## src/rtl/alu_pkg.sv

```systemverilog
`default_nettype none
// ============================================================================
// Module      : alu_pkg
// Description : Shared opcode encodings, the execution FSM state type, the
//               writeback-tag flop width and the overflow helper for the
//               ALU execution unit.
// Revision    : 1.0 - initial release
// ============================================================================
package alu_pkg;

    // Opcode encodings carried on cop
    localparam logic [3:0] c_OP_ADD  = 4'b0000;
    localparam logic [3:0] c_OP_SUB  = 4'b0001;
    localparam logic [3:0] c_OP_AND  = 4'b0010;
    localparam logic [3:0] c_OP_ADDI = 4'b0011;
    localparam logic [3:0] c_OP_OR   = 4'b0100;
    localparam logic [3:0] c_OP_XOR  = 4'b0101;
    localparam logic [3:0] c_OP_SHL  = 4'b0110;
    localparam logic [3:0] c_OP_SHR  = 4'b0111;
    localparam logic [3:0] c_OP_MUL  = 4'b1000;

    // Flag bits stored next to the destination address in every tag flop
    // (currently only the write-enable bit).
    localparam int c_TAG_FLAG_W = 1;

    // Execution FSM states
    typedef enum logic [1:0] {
        IDLE     = 2'd0,
        MUL_RUN  = 2'd1,
        MUL_DONE = 2'd2
    } alu_state_t;

    // Two's-complement overflow of an addition given the sign bits of both
    // addends and of the sum. Subtraction passes the inverted subtrahend sign.
    function automatic logic addOvf(input logic aMsb, input logic bMsb, input logic sMsb);
        return (aMsb == bMsb) && (sMsb != aMsb);
    endfunction

endpackage
`default_nettype wire

```

## src/rtl/alu_mul_iter.sv

```systemverilog
`default_nettype none
// ============================================================================
// Module      : alu_mul_iter
// Description : Iterative unsigned shift-add multiplier. The first partial
//               product is accumulated on the start edge, the remaining
//               DATA_W-1 on the following enabled edges. done is high in the
//               cycle whose edge applies the final iteration, so product is
//               complete from the next cycle on.
//               Present only when the macro ALU_MUL_EN is defined.
// Revision    : 1.0 - initial release
// ============================================================================
`ifdef ALU_MUL_EN
module alu_mul_iter #(
    parameter int DATA_W = 16
) (
    input  logic                  clk,
    input  logic                  reset,
    input  logic                  enable,
    input  logic                  start,
    input  logic [DATA_W-1:0]     opA,
    input  logic [DATA_W-1:0]     opB,
    output logic                  done,
    output logic [2*DATA_W-1:0]   product
);

    localparam int                 c_CNT_W = $clog2(DATA_W + 1);
    localparam logic [c_CNT_W-1:0] c_LAST  = c_CNT_W'(DATA_W - 1);

    logic [2*DATA_W-1:0] r_acc;
    logic [2*DATA_W-1:0] r_mcand;
    logic [DATA_W-1:0]   r_mplier;
    logic [c_CNT_W-1:0]  r_cnt;
    logic                r_run;

    // Accumulate one multiplier bit per enabled edge; enable low freezes all
    always_ff @(posedge clk) begin
        if (!reset) begin
            r_acc    <= '0;
            r_mcand  <= '0;
            r_mplier <= '0;
            r_cnt    <= '0;
            r_run    <= 1'b0;
        end else if (enable) begin
            if (start) begin
                r_acc    <= opB[0] ? {{DATA_W{1'b0}}, opA} : '0;
                r_mcand  <= {{(DATA_W-1){1'b0}}, opA, 1'b0};
                r_mplier <= opB >> 1;
                r_cnt    <= c_CNT_W'(1);
                r_run    <= 1'b1;
            end else if (r_run) begin
                if (r_mplier[0]) begin
                    r_acc <= r_acc + r_mcand;
                end
                r_mcand  <= r_mcand << 1;
                r_mplier <= r_mplier >> 1;
                r_cnt    <= r_cnt + 1'b1;
                if (r_cnt == c_LAST) begin
                    r_run <= 1'b0;
                end
            end
        end
    end

    assign done    = r_run && (r_cnt == c_LAST);
    assign product = r_acc;

endmodule
`endif
`default_nettype wire

```

## src/rtl/alu_exec_unit.sv

```systemverilog
`default_nettype none
// ============================================================================
// Module      : alu_exec_unit
// Description : Single-issue ALU execution stage with valid/ready handshakes
//               on both sides. Single-cycle ops have latency 1 and sustain
//               one op per cycle; MUL runs iteratively for DATA_W cycles.
//               Macro ALU_MUL_EN: defined -> iterative multiplier and FSM are
//               built; undefined -> opcode 1000 yields 0 like any unused op.
// Revision    : 1.0 - initial release
// ============================================================================
module alu_exec_unit
    import alu_pkg::*;
#(
    parameter int DATA_W = 16,
    parameter int ADR_W  = 3,
    parameter int IMM_W  = 9
) (
    input  logic              clk,
    input  logic              reset,
    input  logic              enable,
    input  logic              in_valid,
    output logic              in_ready,
    input  logic [DATA_W-1:0] regA,
    input  logic [DATA_W-1:0] regB,
    input  logic [IMM_W-1:0]  imm,
    input  logic [3:0]        cop,
    input  logic [ADR_W-1:0]  destReg_adr,
    input  logic              we,
    output logic              out_valid,
    input  logic              out_ready,
    output logic [DATA_W-1:0] alu_result,
    output logic              OVF,
    output logic [ADR_W-1:0]  destReg_adr_output,
    output logic              we_output,
    output logic              busy
);

    localparam int c_MSB   = DATA_W - 1;
    localparam int c_SH_W  = $clog2(DATA_W);
    localparam int c_TAG_W = ADR_W + c_TAG_FLAG_W;

    logic                r_outValid;
    logic [DATA_W-1:0]   r_result;
    logic                r_ovf;
    logic [c_TAG_W-1:0]  r_tag;

    logic                w_outFree;
    logic                w_accept;
    logic                w_singleLoad;
    logic                w_mulLoad;
    logic [DATA_W-1:0]   w_mulResult;
    logic                w_mulOvf;
    logic [c_TAG_W-1:0]  w_mulTag;
    logic [DATA_W-1:0]   w_immExt;
    logic [c_SH_W-1:0]   w_shAmt;
    logic [DATA_W-1:0]   w_res;
    logic                w_ovf;

    // Output register can take a new value when empty or being drained
    assign w_outFree = ~r_outValid | out_ready;
    assign w_accept  = in_valid & in_ready;
    assign w_immExt  = DATA_W'(imm);
    assign w_shAmt   = regB[c_SH_W-1:0];

    // Single-cycle datapath: result and overflow for the offered opcode
    always_comb begin
        w_res = '0;
        w_ovf = 1'b0;
        case (cop)
            c_OP_ADD: begin
                w_res = regA + regB;
                w_ovf = addOvf(regA[c_MSB], regB[c_MSB], w_res[c_MSB]);
            end
            c_OP_SUB: begin
                w_res = regA - regB;
                w_ovf = addOvf(regA[c_MSB], ~regB[c_MSB], w_res[c_MSB]);
            end
            c_OP_AND:  w_res = regA & regB;
            c_OP_ADDI: begin
                w_res = regA + w_immExt;
                w_ovf = addOvf(regA[c_MSB], w_immExt[c_MSB], w_res[c_MSB]);
            end
            c_OP_OR:   w_res = regA | regB;
            c_OP_XOR:  w_res = regA ^ regB;
            c_OP_SHL:  w_res = regA << w_shAmt;
            c_OP_SHR:  w_res = regA >> w_shAmt;
            default:   ;
        endcase
    end

`ifdef ALU_MUL_EN
    alu_state_t          r_state;
    alu_state_t          w_nextState;
    logic                w_mulStart;
    logic                w_mulDone;
    logic [2*DATA_W-1:0] w_product;
    logic [c_TAG_W-1:0]  r_pendTag;

    assign in_ready     = enable & (r_state == IDLE) & w_outFree;
    assign busy         = (r_state != IDLE);
    assign w_mulStart   = w_accept & (cop == c_OP_MUL);
    assign w_singleLoad = w_accept & (cop != c_OP_MUL);
    assign w_mulLoad    = enable & (r_state == MUL_DONE) & w_outFree;
    assign w_mulResult  = w_product[DATA_W-1:0];
    assign w_mulOvf     = |w_product[2*DATA_W-1:DATA_W];
    assign w_mulTag     = r_pendTag;

    // Next-state logic for the multiply sequencing
    always_comb begin
        w_nextState = r_state;
        case (r_state)
            IDLE:     if (w_mulStart) w_nextState = MUL_RUN;
            MUL_RUN:  if (w_mulDone)  w_nextState = MUL_DONE;
            MUL_DONE: if (w_outFree)  w_nextState = IDLE;
            default:  w_nextState = IDLE;
        endcase
    end

    // FSM state register, frozen while enable is low
    always_ff @(posedge clk) begin
        if (!reset) begin
            r_state <= IDLE;
        end else if (enable) begin
            r_state <= w_nextState;
        end
    end

    // Writeback tags travel with the multiply until its result is loaded
    always_ff @(posedge clk) begin
        if (!reset) begin
            r_pendTag <= '0;
        end else if (w_mulStart) begin
            r_pendTag <= {destReg_adr, we};
        end
    end

    alu_mul_iter #(
        .DATA_W (DATA_W)
    ) u_mul (
        .clk     (clk),
        .reset   (reset),
        .enable  (enable),
        .start   (w_mulStart),
        .opA     (regA),
        .opB     (regB),
        .done    (w_mulDone),
        .product (w_product)
    );
`else
    assign in_ready     = enable & w_outFree;
    assign busy         = 1'b0;
    assign w_singleLoad = w_accept;
    assign w_mulLoad    = 1'b0;
    assign w_mulResult  = '0;
    assign w_mulOvf     = 1'b0;
    assign w_mulTag     = '0;
`endif

    // Output register: load a new result, or drain on handshake
    always_ff @(posedge clk) begin
        if (!reset) begin
            r_outValid <= 1'b0;
            r_result   <= '0;
            r_ovf      <= 1'b0;
            r_tag      <= '0;
        end else if (enable) begin
            if (w_singleLoad) begin
                r_outValid <= 1'b1;
                r_result   <= w_res;
                r_ovf      <= w_ovf;
                r_tag      <= {destReg_adr, we};
            end else if (w_mulLoad) begin
                r_outValid <= 1'b1;
                r_result   <= w_mulResult;
                r_ovf      <= w_mulOvf;
                r_tag      <= w_mulTag;
            end else if (out_ready) begin
                r_outValid <= 1'b0;
            end
        end
    end

    assign out_valid          = r_outValid;
    assign alu_result         = r_result;
    assign OVF                = r_ovf;
    assign destReg_adr_output = r_tag[c_TAG_W-1:c_TAG_FLAG_W];
    assign we_output          = r_tag[0];

endmodule
`default_nettype wire

```

## config.mk

```make
export PLATFORM = ihp-sg13g2
export DESIGN_NAME = alu_exec_unit
export DESIGN_NICKNAME = d
export VERILOG_FILES = /design/src/rtl/alu_pkg.sv /design/src/rtl/alu_mul_iter.sv /design/src/rtl/alu_exec_unit.sv
export SDC_FILE = /design/constraint.sdc
export NUM_CORES = 1
export LEC_CHECK = 0
export BUFFER_PORTS_ARGS = -buffer_cell sg13g2_buf_2
export CORE_AREA = 30 30 204 207
export CTS_BUF_LIST = sg13g2_buf_4 sg13g2_buf_8
export DETAILED_ROUTE_END_ITERATION = 16
export DIE_AREA = 0 0 234 237
export GPL_TIMING_DRIVEN = 1
export HOLD_SLACK_MARGIN = 0.02
export SLEW_MARGIN = 20
export SYNTH_ARGS = -nofsm -noshare
export SYNTH_HDL_FRONTEND = slang
export SYNTH_SLANG_ARGS = --single-unit
```

## constraint.sdc

```tcl
create_clock -name clk -period 1.78 [get_ports clk]
set_input_delay 0.089 -clock clk [delete_from_list [all_inputs] [get_ports clk]]
set_output_delay 0.089 -clock clk [all_outputs]
set_load 0.05 [all_outputs]
```

==> results of run 1 <==
## final cells by class
cell class,count,area share
Sequential cell,22,0.0966
Clock buffer,5,0.0106
Inverter,21,0.0107
Multi-Input combinational cell,657,0.619
Tie cell,23,0.0150
Clock inverter,2,0.000976
Timing Repair Buffer,320,0.247
## power groups by stage
stage / sequential (uW) / clock (uW) / combinational (uW)
6_report: 717 / 336 / 1080
5_1_grt: 719 / 358 / 1180
4_1_cts: 717 / 343 / 1040
3_5_place_dp: 723 / 0 / 968
3_3_place_gp: 722 / 0 / 962
2_1_floorplan: 772 / 0 / 602
## placed cells by master, fill, tap and decap left out, drive strengths merged, types with 3 or more instances in the layout
cell type and instances:
a221oi 30, tiehi 22, o21ai 101, mux2 34
xor2 12, a21o 15, a21oi 61, nor3 27
a22oi 17, nand2b 24, nor2b 38, or3 5
nand2 86, or2 14, nand3 25, nand4 13
nor2 81, xnor2 30, and2 19, inv 23
mux4 5, nand3b 3, or4 3, buf 325
nor4 12, dfrbpq 22
## layer usage
metal | vias to the layer above | track usage | part of all wire
Metal2 | 2938 | 0.151 | 0.47
Metal3 | 238 | 0.107 | 0.48
Metal5 | - | 0 | 0
Metal4 | 0 | 0.00176 | 0.051
Metal1 | 3271 | - | -
## registers in the layout, indices dropped and copies added (netlist names)
register	cells
alu_result	16
r_tag	4
OVF	1
out_valid	1
## path summary, 6_finish.rpt
path         slack (ns)       endpoint  startpoint
max               -0.22            OVF     regB[0]
min                0.13       r_tag[1]       reset
max reg2reg        0.45  alu_result[5]   out_valid
min reg2reg        0.33      out_valid   out_valid
## logic make-up (layout without fill, tap and decap cells)
logic type | count (synthesis) | count (layout) | synth area share
buffers and inverters | 102 | 348 | 0.0919
and+or+nand+nor | 352 | 352 | 0.353
muxes | 39 | 39 | 0.0934
DFF | 22 | 22 | 0.125
xor gates and xnor gates | 42 | 42 | 0.0705
AOI/OAI and AO/OA | 224 | 224 | 0.265
other | 2 | 23 | 0.00168
## through the flow
| step | power (uW) | std cells | hold slack, ns | area (um^2) | setup slack, ns |
|---|---|---|---|---|---|
| 5_1_grt | 2260 | 1050 | 0.139 | 11200 | -0.347 |
| 3_5_place_dp | 1690 | 981 | 0.281 | 10200 | -0.424 |
| 2_1_floorplan | 1370 | 804 | 0.217 | 8820 | -0.0472 |
| 3_3_place_gp | 1680 | 981 | 0.276 | 10200 | -0.425 |
| 4_1_cts | 2100 | 1055 | 0.127 | 11100 | -0.137 |
| 6_report | 2140 | 1050 | 0.131 | 11200 | -0.224 |
## Yosys cell counts (17+ instances only)
| library cell | number |
|---|---|
| inv_1 | 19 |
| a21oi_1 | 59 |
| dfrbpq_1 | 22 |
| a221oi_1 | 30 |
| nor2_1 | 80 |
| nand3_1 | 25 |
| o21ai_1 | 101 |
| nand2b_1 | 24 |
| a22oi_1 | 17 |
| mux2_1 | 34 |
| xnor2_1 | 30 |
| and2_1 | 19 |
| nor3_1 | 25 |
| buf_1 | 70 |
| nand2_1 | 85 |
| nor2b_1 | 37 |
## what timing repair did
action | CTS | global route
gates resized for setup | 27 | 25
endpoints found under the hold margin | 0 | 0
setup endpoints to repair | 16 | 15
pin swaps | 47 | 27
gates cloned | 0 | 0
setup buffers | 74 | 12
## critical path: cells and delay by family
kind / cells / cell delay [ns]
simple gates: 4 / 0.45
buf+inv: 6 / 0.68
compound gates: 7 / 0.78
==> results.toml, run 1 <==
[worst_setup_path]
crit_path_frequent_cell = "buf_1"
cp-start-kind = "primary input"
worstPathCellList = "buf_8 -> a21o_1 -> a221oi_1 -> buf_1 -> o21ai_1 -> nand2_2 -> a221oi_1 -> buf_1 -> nor4_2 -> buf_2 -> nor4_2 -> buf_1 -> nor4_2 -> buf_1 -> a21o_1 -> a221oi_1 -> a21oi_1"
required_ns = 1.79
cp_max_fo = 4
ff2ff_path_depth = 9
worst_path_largest_cell_delay_ns = 0.20
crit_slowest_cell = "nor4_2"
critPathArrivalTime_ns = 2.02
critical_path_class = "primary input to flip-flop"
endpoint_kind = "flip-flop"

[status]
outcome = "finished, violations left"
violations = "negative setup slack"

[global_routing]
antenna_found_initial = 0
grt_max_degree = 9
overflow = 0
grt_pass1_wl_um = 41200
track_usage = 0.0638
grt_pass1_vias = 6255

[floorplanning]
ios = 78
std_cell_rows = 46
die-area_mm2 = 0.0555
die_h_um = 237
coreArea_mm2 = 0.0302
nWellTaps = 0
die_width_um = 234
start_util = 0.286

[yosys]
synthCells = 783
ys_warn_count = 1
syn-mean-instance-area_um2 = 11.0
yosys.cell_types.count = 39
synth_seq_cells = 22
seq_area_frac_synth = 0.125
synthFlopType = "dfrbpq_1"
synth.area.top_cells = "dfrbpq_1 (12%), o21ai_1 (11%), mux2_1 (7.1%), nand2_1 (7.1%), nor2_1 (6.7%)"
synth_top_area_frac = 0.125
synth_top_area_cell = "dfrbpq_1"
synthesis.area_mm2 = 0.00864

[drt]
routed_wl_um = 27200
via_count = 6447
ant_nets = 0
wire_per_inst_um = 25.9
first_pass_iters = 4
route.detailed.drc = 0
drt_iter0_drc = 465
wl_metal3_um = 12900
vias_per_cell = 6.14
wl_metal4_um = 1380
drt-metal2-wl_um = 12900

[run]
cap_viol_max_count = 0

[layout]
multi_input_comb_area_mm2 = 0.00691
drive_gt1_frac = 0.152
ff_latch_area_mm2 = 0.00108
fin_util = 0.369
final_nets = 1104
nFillCells = 2070
syn_to_final_growth_pct = 29.1
diodes = 0

[pwr]
p_clk_frac = 0.157
pwr-share-comb = 0.507
p_leak_uw = 1.23
p_int_uw = 1380
p_sw_frac = 0.352
power_density_mw_per_mm2 = 192
seq_power_share = 0.336
p_sw_uw = 751
ir_worst_vdd_v = 0.00297

[worst_hold_path]
hold_path_class = "primary input to flip-flop"
holdPathStages = 2

[timing]
layout_min_cycle_time_ns = 2.00
drv_fanout = 0
worstMarginPinSlew_ns = 0.303
rsz0062_at_grt = "true"
maxSlewHeadroom = 0.879
fin_ws_ns = -0.224
slew_violations = 0
timing.final.crit_share = 1.13
clock.fmax_mhz = 499
setup_tns_ns = -1.29
hold_viol_final = 0
fin_worst_skew_ns = 0.00174
setup_viol = 9

[placed_design]
post-dp-hpwl_um = 22200
routabilityCongestion = 0.545
portBuffers = 76

[clock_tree]
cts_made_buffers = 5
clkLatencyLatePin_ns = 0.14
cts_root_buffer = "buf_8"
cts_tree = "built"
htree_num_levels = 2
clock_path_buffers = 2
clkTransAtPathRegs_ns = 0.03
cts.sinks = 22
holdBufCountCts = 0
(Power assumes the default switching activity.)
==> run 2, diff against run 1 <==
CORE_AREA = 30 30 189 192   (was 30 30 204 207)
DIE_AREA = 0 0 219 222   (was 0 0 234 237)
==> results.toml, run 2 (same netlist as run 1, synthesis figures left out) <==
[worst_setup_path]
crit_slowest_cell = "nor4_2"
timing.rr.start = "out_valid"
r2r-end = "alu_result[0]"
cp_max_fo = 5
reg2reg_slack_ns = 0.39
required_ns = 1.79
critical_path_class = "primary input to flip-flop"
worst_path_largest_cell_delay_ns = 0.26
cp_num_buf_inv = 3
cp-start-kind = "primary input"
ff2ff_path_depth = 8
endpoint_kind = "flip-flop"
crit_path_start = "regB[0]"
path_depth = 15
worstPathCellList = "buf_16 -> nor2b_2 -> o21ai_1 -> buf_1 -> a21oi_2 -> a21oi_2 -> nor4_2 -> buf_2 -> a221oi_1 -> nor4_2 -> nor3_2 -> nor2_2 -> mux2_1 -> a221oi_1 -> a21oi_1"
critPathArrivalTime_ns = 1.94
path_delay_family = "simple AND/OR/NAND/NOR gates"

[layout]
drive_gt1_frac = 0.146
largest_reg_flops = 16
final_nets = 1078
diodes = 0
fin_util = 0.434
syn_to_final_growth_pct = 26.2
final_common_cell = "buf_1"
nFillCells = 1696
final_cell_mix = "buf_1 (182), o21ai_1 (101), buf_2 (98)"

[global_routing]
overflow = 0
grt_pass1_wl_um = 40100
track_usage = 0.0696
antenna_found_initial = 0
grt_pass1_vias = 6160
grt_max_degree = 9

[floorplanning]
start_util = 0.344
nWellTaps = 0
die-area_mm2 = 0.0486
die_width_um = 219
ios = 78
die_h_um = 222
coreArea_mm2 = 0.0251
std_cell_rows = 42

[timing]
setup_tns_ns = -0.701
maxSlewHeadroom = 0.863
fin_ws_ns = -0.144
slew_violations = 0
hold_viol_final = 0
timing.final.crit_share = 1.08
worstMarginPinSlew_ns = 0.343
setup_viol = 7
fin_worst_skew_ns = 0.00240
fin_hold_ws_ns = 0.138
drv_fanout = 0
layout_min_cycle_time_ns = 1.92
rsz0062_at_grt = "true"
clock.fmax_mhz = 520

[clock_tree]
cts_made_buffers = 5
cts_tree = "built"
clkTransAtPathRegs_ns = 0.03
cts_root_buffer = "buf_8"
clkLatencyLatePin_ns = 0.14
holdBufCountCts = 0
clock_path_buffers = 2
cts.sinks = 22
htree_num_levels = 2

[drt]
routed_wl_um = 26300
wl_metal4_um = 1600
vias_per_cell = 6.17
wire_per_inst_um = 25.6
route.detailed.drc = 0
via_count = 6314
wl_metal3_um = 12200
drt-metal2-wl_um = 12400
ant_nets = 0
top_layer_used = "Metal4"
first_pass_iters = 5
drt_iter0_drc = 424

[pwr]
ir_worst_vdd_v = 0.00191
power_density_mw_per_mm2 = 191
p_leak_uw = 0.924

[worst_hold_path]
min_to = "r_tag[0]"
holdPathStages = 2
min-delay-start = "reset"
hold_path_class = "primary input to flip-flop"

[placed_design]
portBuffers = 76
post-dp-hpwl_um = 22000
routabilityCongestion = 0.550

[status]
outcome = "finished, violations left"
violations = "negative setup slack"

[run]
cap_viol_max_count = 0
[run 2: how the worst max path moves through the flow]
stage | endpoint | slack [ns]
after floorplan | alu_result[15] | -0.05
after global placement | alu_result[15] | -0.25
after detailed placement | alu_result[15] | -0.30
after CTS | alu_result[15] | -0.09
after global routing | alu_result[15] | -0.29
final | alu_result[15] | -0.14
[run 2: where the power goes]
part           internal [uW]  total [uW]  switching (uW)
clock                    210         333             122
combinational            448        1040             589
sequential               708         718            10.0
[run 2: routing by layer]
layer	vias up	GRT usage
Metal1	3219	-
Metal5	-	0
Metal3	271	0.116
Metal2	2824	0.168
Metal4	0	0.000545
[run 2: stage by stage]
step           worst slack (ns)  total power [uW]  cell area [um^2]  cells
2_1_floorplan           -0.0472              1370              8820    804
3_3_place_gp             -0.250              1680             10400    996
3_5_place_dp             -0.299              1690             10400    996
4_1_cts                 -0.0930              2060             10800   1018
5_1_grt                  -0.295              2210             10900   1024
6_report                 -0.144              2090             10900   1024
[run 2: layout make-up]
type | count | area [um^2] | share of cell area
clock buffer | 5 | 118 | 0.0108
clock inverter | 2 | 10.9 | 0.000998
inverter | 21 | 123 | 0.0113
multi-input combinational | 657 | 6880 | 0.631
sequential | 22 | 1080 | 0.0988
tie | 23 | 167 | 0.0153
timing repair buffer | 294 | 2530 | 0.232
[run 2: what timing repair did]
action                                  CTS  global route
setup buffers                            17             7
gates resized for setup                  19            18
pin swaps                                41            33
endpoints found under the setup margin    9            16
